--- src/rtl/chan_scan_mux.sv ---
// chan_scan_mux: N-channel registered multiplexer with manual selection and
// an auto-scan mode that dwells DWELL cycles on each channel.
//
// Optional build macro CHAN_SCAN_MASK_EN adds input ch_mask[N-1:0]. A 1 in
// ch_mask enables that channel. Scanning skips disabled channels, and a
// sel_load to a disabled channel is rejected like an out-of-range index.
// When the macro is undefined, all N channels are always enabled.
//
// Timing: state, cur_sel, out, out_valid and sel_err are all registered.
// out on edge t+1 is the channel that cur_sel named before edge t+1.
module chan_scan_mux #(
  parameter int N     = 8,
  parameter int W     = 1,
  parameter int DWELL = 4,
  localparam int SW   = (N > 2) ? $clog2(N) : 1
) (
  input  logic            clk,
  input  logic            rst_n,
  input  logic [N*W-1:0]  in,
  input  logic [SW-1:0]   sel,
  input  logic            sel_load,
  input  logic            mode,
`ifdef CHAN_SCAN_MASK_EN
  input  logic [N-1:0]    ch_mask,
`endif
  output logic [W-1:0]    out,
  output logic [SW-1:0]   cur_sel,
  output logic            out_valid,
  output logic            sel_err
);

  // Width of the dwell counter. It must hold values 0..DWELL-1.
  localparam int CW = (DWELL > 1) ? $clog2(DWELL) : 1;

  // MANUAL follows the manual index. SCAN steps through enabled channels.
  typedef enum logic {
    MANUAL = 1'b0,
    SCAN   = 1'b1
  } state_t;

  state_t        state;
  logic [CW-1:0] dwell_cnt;

  // Per-channel enable vector. Without the mask feature, every channel is
  // enabled.
  logic [N-1:0] en;
`ifdef CHAN_SCAN_MASK_EN
  assign en = ch_mask;
`else
  assign en = {N{1'b1}};
`endif

  logic any_en;
  assign any_en = |en;

  // A sel_load is legal only when it names an existing and enabled channel.
  // An index >= N matches no channel, so it stays illegal.
  logic sel_legal;
  always_comb begin
    sel_legal = 1'b0;
    for (int k = 0; k < N; k++) begin
      if (sel == SW'(k)) sel_legal = en[k];
    end
  end

  // Next enabled channel above cur_sel. If none is found, wrap to the lowest
  // enabled channel. With no channel enabled, stay on cur_sel.
  logic [SW-1:0] next_sel;
  logic          next_found;
  always_comb begin
    next_sel   = cur_sel;
    next_found = 1'b0;
    for (int k = 0; k < N; k++) begin
      if (!next_found && (SW'(k) > cur_sel) && en[k]) begin
        next_sel   = SW'(k);
        next_found = 1'b1;
      end
    end
    for (int k = 0; k < N; k++) begin
      if (!next_found && en[k]) begin
        next_sel   = SW'(k);
        next_found = 1'b1;
      end
    end
  end

  // Data mux and enable bit of the channel cur_sel currently points at.
  logic [W-1:0] chan_data;
  logic         cur_en;
  always_comb begin
    chan_data = '0;
    cur_en    = 1'b0;
    for (int k = 0; k < N; k++) begin
      if (cur_sel == SW'(k)) begin
        chan_data = in[k*W +: W];
        cur_en    = en[k];
      end
    end
  end

  // Mode FSM, dwell counter, channel pointer and registered outputs.
  // - A legal load always wins over a same-cycle scan advance.
  // - In MANUAL the dwell counter is held at 0, so entering SCAN starts a
  //   fresh dwell on the current channel.
  always_ff @(posedge clk or negedge rst_n) begin
    if (!rst_n) begin
      state     <= MANUAL;
      dwell_cnt <= '0;
      cur_sel   <= '0;
      out       <= '0;
      out_valid <= 1'b0;
      sel_err   <= 1'b0;
    end else begin
      state     <= mode ? SCAN : MANUAL;
      out       <= chan_data;
      out_valid <= any_en && ((state == SCAN) || cur_en);
      sel_err   <= sel_load && !sel_legal;
      if (sel_load && sel_legal) begin
        cur_sel   <= sel;
        dwell_cnt <= '0;
      end else if (state == SCAN) begin
        if (dwell_cnt == CW'(DWELL - 1)) begin
          dwell_cnt <= '0;
          cur_sel   <= next_sel;
        end else begin
          dwell_cnt <= dwell_cnt + 1'b1;
        end
      end else begin
        dwell_cnt <= '0;
      end
    end
  end

endmodule

--- config.mk ---
export PLATFORM = asap7
export DESIGN_NAME = chan_scan_mux
export DESIGN_NICKNAME = d
export VERILOG_FILES = /design/src/rtl/chan_scan_mux.sv
export SDC_FILE = /design/constraint.sdc
export NUM_CORES = 1
export LEC_CHECK = 0
export BUFFER_PORTS_ARGS = -buffer_cell BUFx3_ASAP7_75t_R
export CELL_PAD_IN_SITES_DETAIL_PLACEMENT = 1
export CELL_PAD_IN_SITES_GLOBAL_PLACEMENT = 1
export CORE_MARGIN = 1.2
export CORE_UTILIZATION = 38
export CORNER = WC
export DETAILED_ROUTE_END_ITERATION = 12
export PLACE_DENSITY_LB_ADDON = 0.12
export SYNTH_ARGS = -nofsm -noshare
export SYNTH_HDL_FRONTEND = slang
export SYNTH_SLANG_ARGS = --single-unit
--- constraint.sdc ---
# times in ps, capacitances in fF
create_clock -name clk -period 800 [get_ports clk]
set_input_delay 80 -clock clk [delete_from_list [all_inputs] [get_ports clk]]
set_output_delay 80 -clock clk [all_outputs]
set_load 5 [all_outputs]
==> results of run 1 <==
==> logic make-up (layout without fill, tap and decap cells) <==
| kind of cell | Yosys count | count (layout) | synth area share [%] |
|---|---|---|---|
| simple gates | 16 | 16 | 21.63 |
| buf+inv | 14 | 34 | 11.48 |
| flops | 8 | 8 | 45.92 |
| compound gates | 7 | 7 | 12.14 |
| xor+xnor | 3 | 3 | 7.506 |
| other cells | 2 | 10 | 1.325 |
==> through the flow <==
step                util (%)  cells  power, µW  hold slack [ps]
finish                 60.81    106      21.78            17.10
global route           60.81    106      22.66            14.67
CTS                    60.81    106      21.89            17.14
detailed placement     59.40    103      15.90            77.53
global placement       59.40    103      15.83            77.14
floorplan                  -     58      13.50            51.75
==> how the worst min path moves through the flow <==
stage / startpoint / end / slack, ps / cells after the start
after floorplan: rst_n / cur_sel[0] / 52 / 0
after global placement: rst_n / out / 77 / 1
after detailed placement: rst_n / state / 78 / 1
after CTS: rst_n / cur_sel[1] / 17 / 1
after global routing: rst_n / cur_sel[1] / 15 / 1
final: rst_n / state / 17 / 1
==> critical path, stage by stage (launching register included) <==
cell and delay [ps]:
DFFASRHQNx1 142, INVx1 44, BUFx3 46
==> synth_stat cells <==
library cell,count
BUFx2,1
INVx1,11
NOR2x1,1
XNOR2x1,1
TIEHIx1,1
AO22x1,1
AND3x1,1
TIELOx1,1
BUFx6f,1
DFFASRHQNx1,8
NAND2x1,6
AND2x2,3
XNOR2x2,2
INVx2,1
OA211x2,4
AO21x2,2
OR3x1,4
OR4x2,1
==> routing by layer <==
layer / global-route usage, % / vias up
M7: 0 / -
M6: 0 / 0
M5: 3.959 / 0
M4: 1.780 / 14
M3: 7.245 / 39
M2: 8.187 / 258
M1: - / 197
==> sequential cells by signal, summed over array words and instances (netlist names) <==
register and count:
dwell_cnt 2, state 1, cur_sel 3, out_valid 1, out 1
==> power by group <==
group / internal, µW / switching [µW] / leakage (µW) / total [µW]
Combinational: 3.65 / 3.17 / 0.0619 / 6.88
Clock: 2.98 / 3.08 / 0.00283 / 6.06
Sequential: 7.92 / 0.904 / 0.0185 / 8.84
==> area by class of cell <==
type                       instances  area (µm²)  area share, %
inverter                          12      0.5395          5.719
clock buffer                       3      0.2187          2.318
multi-input combinational         26       2.726          28.90
tap                               28      0.8165          8.655
tie                               10      0.4374          4.637
sequential                         8       3.033          32.15
timing repair buffer              19       1.662          17.62
==> run summary, run 1 <==
First-pass DRT Iterations: 2
status: completed
Place WS: 478.3 ps
HP Class: in -> async
max_cap viols: 0
RSZ-0062 raised after global routing: no
DP Area: 9.215 µm²
drt drc: 0
CTS tree: built
hold_buf cts: 0
clk slew on worst S/H paths: 24 ps
Vias: 508
Crit Path Class: reg -> out
Setup crit start: cur_sel[1]
post-route cell area: 9.433 µm²
Final min period: 368.1 ps
most common cell after layout, fill and taps aside: BUFx3
first-pass GRT wire length: 223 µm
startpoint types: flop
area leader, netlist: DFFASRHQNx1
clk sinks: 8
# nets final: 95
post-cts resize count: 0
dpl hpwl: 113.5 µm
vias in the first global route: 543
sum of negative setup slack: 0 ps
Crit path arrival time: 288 ps
critical path endpoint: cur_sel[1]
Reg-to-Reg End: cur_sel[2]
Tcrit/Tclk final: 46.01%
mapped cell area: 6.605 µm²
R2R setup slack: 478 ps
root buf cell: BUFx2
vias per inst: 4.792
Static Leak: 0.08321 µW
worst r2r path cells: 4
f_max: 2717 MHz
Iteration-0 DRC Markers: 3
number of synthesis warnings: 1
largest net degree at the start of global routing: 11
Top Layer Used: M5
worst vdd ir: 0.0006570 V
r2r startpoint: dwell_cnt[0]
top-level I/O count: 21
Post-Syn Instances: 50
post-synthesis cell type count: 18
share of layout cells above drive strength 1: 44.87%
die height: 6.569 µm
final hold vios: 0
CORE AREA: 15.51 µm²
WL final: 131 µm
final setup fails: 0
most frequent cells in the layout: BUFx3, INVx1, TIEHIx1, DFFASRHQNx1, NAND2x1
Seq/Total Area, Yosys: 45.92%
setup bufs post-CTS: 0
Antenna Cells: 0
Die X: 6.569 µm
Fill cells: 135
measured slew at the worst slew-check pin: 132.4 ps
Detail Route M4 WL: 17 µm
die area: 43.15 µm²
TritonCTS buffer count: 3
synth top area cells: DFFASRHQNx1, NAND2x1, INVx1, OA211x2, OR3x1
Max Transition Viols Final: 0
Worst-Skew Late Latency: 54 ps
Synth Area per Inst: 0.1321 µm²
routed len/inst: 1.236 µm
Max FO, Critical Path: 10
routed length on M3: 55 µm
Longest Clk Path Bufs: 2
WP data required: 720 ps
Worst setup EP type: output port
post-synth top area share: 45.92%
IO buf count: 19
Area Growth Syn to Fin: 42.82%
# rows: 14
Yosys reg bits: 8
H-tree levels: 1
Slew HR: 58.61%
Worst Clk Skew: 2.760 ps
PwrDens: 2309 nW/µm²
worst setup margin: 431.9 ps
GRT Overall Usage: 4.230%
DRT antenna net count: 0
gpl congestion: 0.4599
wire length on M2: 43 µm
Initial Util: 42.58%
total gr overflow: 0
Note: power is estimated with default switching activity, not from simulation.
==> run 2, diff against run 1 <==
--- a/config.mk
+++ b/config.mk
@@ -9,7 +9,7 @@
 export CELL_PAD_IN_SITES_DETAIL_PLACEMENT = 1
 export CELL_PAD_IN_SITES_GLOBAL_PLACEMENT = 1
 export CORE_MARGIN = 1.2
-export CORE_UTILIZATION = 38
+export CORE_UTILIZATION = 31
 export CORNER = WC
 export DETAILED_ROUTE_END_ITERATION = 12
 export PLACE_DENSITY_LB_ADDON = 0.12
==> constraint.sdc (replaced) <==
# times in ps, capacitances in fF
create_clock -name clk -period 330 [get_ports clk]
set_input_delay 33 -clock clk [delete_from_list [all_inputs] [get_ports clk]]
set_output_delay 33 -clock clk [all_outputs]
set_load 5 [all_outputs]
==> run 2 against run 1 <==
Against the previous run:
- setup slack worse by 410 ps
- highest routed layer unchanged
- first-iteration DRC count up 100%
- sequential power up 130%
- critical endpoint is now out
- power rose to 2.5 times the previous value
- critical path depth up 3
==> run summary, run 2 (synthesized netlist as in run 1, its figures left out) <==
Iteration-0 DRC Markers: 6 (was 3)
Worst setup EP type: flop (was output port)
first-pass GRT wire length: 224 µm (was 223 µm)
GRT M2 Usage: 6.522% (was 8.187%)
TritonCTS buffer count: 3 (unchanged)
Setup crit start: cur_sel[1] (unchanged)
Crit. path cell count: 5 (was 2)
Tcrit/Tclk final: 93.36%
Slew HR: 77.04% (was 58.61%)
crit path cell chain: BUFx3 > NAND2x1 > OA211x2 > OR3x1 > NAND2x1 (was INVx1 > BUFx3)
status: completed (unchanged)
IO buf count: 19 (unchanged)
WP data required: 357 ps (was 720 ps)
clk slew on worst S/H paths: 22 ps (was 24 ps)
worst vdd ir: 0.001796 V (was 0.0006570 V)
Final min period: 308.1 ps
GRT Overall Usage: 3.685% (was 4.230%)
die area: 49.21 µm² (was 43.15 µm²)
measured slew at the worst slew-check pin: 73.48 ps (was 132.4 ps)
drt drc: 0 (unchanged)
Fill cells: 168 (was 135)
CORE AREA: 19.60 µm² (was 15.51 µm²)
Slowest-stage cell, CP: DFFASRHQNx1 (unchanged)
Worst-Skew Late Latency: 54 ps (about the same)
final hold vios: 0 (unchanged)
worst hold slack: 3.881 ps (was 17.10 ps)
Area Growth Syn to Fin: 56.95% (was 42.82%)
Crit path arrival time: 335 ps (was 288 ps)
Largest Register: cur_sel (unchanged)
worst setup margin: 21.91 ps (was 431.9 ps)
Layout Cells excl Fill: 120 (was 106)
most common cell after layout, fill and taps aside: BUFx3 (unchanged)
HP Class: in -> reg (was in -> async)
vias in the first global route: 554 (was 543)
Largest register FFs: 3 (unchanged)
startpoint types: flop (unchanged)
Vias: 539 (was 508)
Initial Util: 33.71% (was 42.58%)
# nets final: 105 (was 95)
Antenna Cells: 0 (unchanged)
top-level I/O count: 21 (unchanged)
final setup fails: 0 (unchanged)
vias per inst: 4.492 (was 4.792)
share of layout cells above drive strength 1: 51.14% (was 44.87%)
WP buf/inv: 1 (was 2)
CTS tree: built (unchanged)
most frequent cells in the layout: BUFx3, INVx1, BUFx2, TIEHIx1, DFFASRHQNx1 (was BUFx3, INVx1, TIEHIx1, DFFASRHQNx1, NAND2x1)
post-cts resize count: 0 (unchanged)
sequential share of power: 37.6% (was 40.6%)
WL final: 133 µm (was 131 µm)
dpl hpwl: 115.1 µm (was 113.5 µm)
Most Crowded Layer GR: M3 (was M2)
Largest regs: cur_sel x3, dwell_cnt x2 (unchanged)
First-pass DRT Iterations: 2 (unchanged)
Longest Clk Path Bufs: 2 (unchanged)
CP max stage delay: 106 ps (was 142 ps)
P_sw: 17.22 µW (was 7.150 µW)
Pint: 37.18 µW (was 14.55 µW)
Max FO, Critical Path: 4 (was 10)
RSZ-0062 raised after global routing: no (unchanged)
clock network power share: 25.7% (was 27.8%)
gpl congestion: 0.4614 (was 0.4599)
Worst Clk Skew: 3.057 ps (was 2.760 ps)
clk sinks: 8 (unchanged)
Min-Delay Path Depth: 2
critical hold path startpoint: mode
sum of negative setup slack: 0 ps (unchanged)
routed len/inst: 1.108 µm (was 1.236 µm)
H-tree levels: 1 (unchanged)
Sw Ratio: 31.60% (was 32.83%)
M3 Use GR: 6.945% (was 7.245%)
max_cap viols: 0 (unchanged)
R2R setup slack: 22 ps (was 478 ps)
worst r2r path cells: 5 (was 4)
die height: 7.015 µm (was 6.569 µm)
Static Leak: 0.09537 µW (was 0.08321 µW)
crit-path leading delay family: flip-flops (unchanged)
largest net degree at the start of global routing: 9 (was 11)
Die X: 7.015 µm (was 6.569 µm)
total gr overflow: 0 (unchanged)
PwrDens: 5258 nW/µm² (was 2309 nW/µm²)
DRT antenna net count: 0 (unchanged)
Critical Path Most Common Cell: NAND2x1
Max Transition Viols Final: 0 (unchanged)
f_max: 3246 MHz
r2r startpoint: cur_sel[1] (was dwell_cnt[0])
M4 Usage GRT: 2.860% (was 1.780%)
combinational share of power: 36.7% (was 31.6%)
Place WS: 16.28 ps (was 478.3 ps)
Crit Path Class: reg -> reg (was reg -> out)
DP Area: 9.696 µm² (was 9.215 µm²)
root buf cell: BUFx2 (unchanged)
# rows: 16 (was 14)
post-route cell area: 10.37 µm² (was 9.433 µm²)
DP Cell Count: 112 (was 103)
## run 2: cell types whose count changed in the layout (fill, tap and decap cells not counted)
cell	delta
BUFx6f	+1
BUFx2	+8
BUFx3	+1
## run 2: path summary, 6_finish.rpt
path | to
worst max-delay path | out
worst min-delay path | state
worst max register to register | out
worst min register to register | dwell_cnt[0]
max in group asynchronous | dwell_cnt[0]
min in group asynchronous | cur_sel[1]
## run 2: power groups by stage
stage	combinational (µW)	sequential [µW]	clock [µW]
finish	20.0	20.5	14.0
global route	21.1	20.6	15.1
CTS	20.2	20.5	14.4
detailed placement	18.2	21.3	0
global placement	18.1	21.2	0
floorplan	11.8	20.8	0
## run 2: layout make-up
cell class | count | area (µm²) | area share [%]
repair buffers | 29 | 2.479 | 23.91
well taps | 32 | 0.9331 | 9.001
clock buffers | 3 | 0.2187 | 2.110
tie cells | 10 | 0.4374 | 4.219
inverters | 12 | 0.5395 | 5.204
multi-input cells | 26 | 2.726 | 26.30
flip-flops and latches | 8 | 3.033 | 29.25
## run 2: what timing repair did
item | in CTS | in global routing
endpoints found under the hold margin | 9 | 0
setup endpoints to repair | 1 | 0
setup buffers | 2 | 0
hold buffers | 3 | 0
## run 2: layer usage
layer / vias to the layer above / wire length [µm]
M1: 217 / -
M2: 277 / 47
M3: 31 / 60
M4: 14 / 12
M5: 0 / 13
M6: 0 / 0
M7: - / 0
## run 2: metrics by stage
stage | power [µW] | utilization (%)
after floorplan | 32.63 | -
after global placement | 39.34 | 49.48
after detailed placement | 39.50 | 49.48
after CTS | 55.13 | 52.90
after global routing | 56.91 | 52.90
final | 54.50 | 52.90
==> run 3, diff against run 2 <==
--- a/config.mk
+++ b/config.mk
@@ -9,7 +9,7 @@
 export CELL_PAD_IN_SITES_DETAIL_PLACEMENT = 1
 export CELL_PAD_IN_SITES_GLOBAL_PLACEMENT = 1
 export CORE_MARGIN = 1.2
-export CORE_UTILIZATION = 31
+export CORE_UTILIZATION = 35
 export CORNER = WC
 export DETAILED_ROUTE_END_ITERATION = 12
 export PLACE_DENSITY_LB_ADDON = 0.12
==> constraint.sdc (replaced) <==
# times in ps, capacitances in fF
create_clock -name clk -period 340 [get_ports clk]
set_input_delay 34 -clock clk [delete_from_list [all_inputs] [get_ports clk]]
set_output_delay 34 -clock clk [all_outputs]
set_load 5 [all_outputs]
==> run 3 against run 2 <==
Against the previous run:
- power is 4.5% lower
- hold slack worse by 0.33 ps
- clock-buffer cell count stayed put
- die area is 7.6% lower
==> run summary, run 3 (synthesized netlist as in run 1, its figures left out) <==
share of layout cells above drive strength 1: 48.81% (was 51.14%)
worst vdd ir: 0.001263 V (was 0.001796 V)
clock network power share: 27.3% (was 25.7%)
most common cell after layout, fill and taps aside: BUFx3 (unchanged)
# nets final: 101 (was 105)
Longest Clk Path Bufs: 2 (unchanged)
WL final: 134 µm (was 133 µm)
HP Class: in -> reg (unchanged)
Slew HR: 58.72% (was 77.04%)
Pint: 35.00 µW (was 37.18 µW)
routed len/inst: 1.175 µm (was 1.108 µm)
H-tree levels: 1 (unchanged)
status: completed (unchanged)
First-pass DRT Iterations: 2 (unchanged)
P_sw: 16.99 µW (was 17.22 µW)
CORE AREA: 17.28 µm² (was 19.60 µm²)
CTS tree: built (unchanged)
Reg-to-Reg End: out (unchanged)
largest net degree at the start of global routing: 11 (was 9)
CP max stage delay: 142 ps (was 106 ps)
total gr overflow: 0 (unchanged)
Max Transition Viols Final: 0 (unchanged)
# rows: 15 (was 16)
combinational share of power: 33.5% (was 36.7%)
TritonCTS buffer count: 3 (unchanged)
Static Leak: 0.08897 µW (was 0.09537 µW)
startpoint types: flop (unchanged)
Die X: 6.744 µm (was 7.015 µm)
routed length on M3: 59 µm (was 60 µm)
Final min period: 322.1 ps
Largest Register: cur_sel (unchanged)
first-pass GRT wire length: 229 µm (was 224 µm)
Largest register FFs: 3 (unchanged)
Area Growth Syn to Fin: 50.33% (was 56.95%)
Worst Clk Skew: 1.807 ps (was 3.057 ps)
Tcrit/Tclk final: 94.72%
max_cap viols: 0 (unchanged)
measured slew at the worst slew-check pin: 132.1 ps (was 73.48 ps)
Sw Ratio: 32.62% (was 31.60%)
critical path endpoint: cur_sel[1] (was out)
Vias: 525 (was 539)
Initial Util: 38.23% (was 33.71%)
Max FO, Critical Path: 10 (was 4)
gpl congestion: 0.4595 (was 0.4614)
wire length on M2: 46 µm (was 47 µm)
dpl hpwl: 115.9 µm (was 115.1 µm)
vias in the first global route: 563 (was 554)
IO buf count: 19 (unchanged)
Slowest-stage cell, CP: DFFASRHQNx1 (unchanged)
RSZ-0062 raised after global routing: no (unchanged)
final core utilization: 57.47% (was 52.90%)
clk sinks: 8 (unchanged)
most frequent cells in the layout: BUFx3, INVx1, BUFx2, TIEHIx1, DFFASRHQNx1 (unchanged)
f_max: 3105 MHz
crit path cell chain: INVx1 > BUFx3 (was BUFx3 > NAND2x1 > OA211x2 > OR3x1 > NAND2x1)
final setup fails: 0 (unchanged)
final hold vios: 0 (unchanged)
Fill cells: 139 (was 168)
Iteration-0 DRC Markers: 3 (was 6)
drt drc: 0 (unchanged)
sequential share of power: 39.1% (was 37.6%)
GRT Overall Usage: 4.180% (was 3.685%)
Detail Route M4 WL: 11 µm (was 12 µm)
r2r startpoint: cur_sel[1] (unchanged)
multi-input logic area: 2.726 µm² (unchanged)
WP data required: 306 ps (was 357 ps)
root buf cell: BUFx2 (unchanged)
DRT antenna net count: 0 (unchanged)
critical hold path startpoint: mode (unchanged)
Worst setup EP type: output port (was flop)
worst r2r path cells: 4 (was 5)
die area: 45.48 µm² (was 49.21 µm²)
clk slew on worst S/H paths: 25 ps (was 22 ps)
Antenna Cells: 0 (unchanged)
top-level I/O count: 21 (unchanged)
Setup crit start: cur_sel[1] (unchanged)
R2R setup slack: 27 ps (was 22 ps)
vias per inst: 4.605 (was 4.492)
Largest regs: cur_sel x3, dwell_cnt x2 (unchanged)
Sequential cell area: 3.033 µm² (unchanged)
Crit Path Class: reg -> out (was reg -> reg)
Worst-Skew Late Latency: 54 ps (about the same)
die height: 6.744 µm (was 7.015 µm)
sum of negative setup slack: 0 ps (unchanged)
Crit path arrival time: 288 ps (was 335 ps)
PwrDens: 5245 nW/µm² (was 5258 nW/µm²)
post-cts resize count: 0 (unchanged)
-- run 3: cell count changes in the layout (fill, tap and decap cells not counted), sizes merged --
cell  delta
BUF      -4
-- run 3: worst max-delay path: cells and delay by family, from the launching register on --
| family | cells | cell delay, ps |
|---|---|---|
| flip-flops | 1 | 142 |
| buffers and inverters | 2 | 90 |
-- run 3: worst min-delay path by stage --
stage,to,depth (start not counted)
finish,state,2
global route,state,2
CTS,state,2
detailed placement,dwell_cnt[0],1
global placement,out_valid,1
floorplan,cur_sel[0],0
-- run 3: power by group through the flow --
stage / combinational [µW] / clock, µW / sequential [µW]
detailed placement: 17.1 / 0 / 20.8
global route: 18.5 / 15.6 / 20.6
floorplan: 11.5 / 0 / 20.2
finish: 17.5 / 14.2 / 20.4
global placement: 17.1 / 0 / 20.7
CTS: 17.6 / 14.8 / 20.4
-- run 3: layer usage --
| layer | vias up | track usage (%) | part of all wire [%] |
|---|---|---|---|
| M3 | 29 | 7.562 | 44 |
| M6 | 0 | 0 | 0 |
| M5 | 0 | 3.557 | 12 |
| M1 | 209 | - | - |
| M7 | - | 0 | 0 |
| M4 | 18 | 1.825 | 8.2 |
| M2 | 269 | 7.877 | 34 |
-- run 3: cell type report --
type                            count  share of cell area, %
Tap cell                           30                  8.811
Timing Repair Buffer               25                  21.15
Tie cell                           10                  4.405
Sequential cell                     8                  30.54
Clock buffer                        3                  2.203
Inverter                           12                  5.433
Multi-Input combinational cell     26                  27.46
-- run 3: what timing repair did --
item                       CTS  global route
setup endpoints to repair    0             0
hold endpoints to repair     9             0
setup buffers                0             0
hold buffers                 3             0
-- run 3: through the flow --
| step | setup slack, ps | power [µW] | std cells | hold WS [ps] | cell area [µm²] |
|---|---|---|---|---|---|
| after floorplan | 34.43 | 31.68 | 58 | 5.752 | 6.955 |
| after global placement | 28.11 | 37.78 | 108 | 31.34 | 9.492 |
| after detailed placement | 24.67 | 37.88 | 108 | 31.49 | 9.492 |
| after CTS | 14.66 | 52.87 | 114 | 2.657 | 9.929 |
| after global routing | 4.589 | 54.65 | 114 | 0.9909 | 9.929 |
| final | 17.94 | 52.08 | 114 | 3.556 | 9.929 |
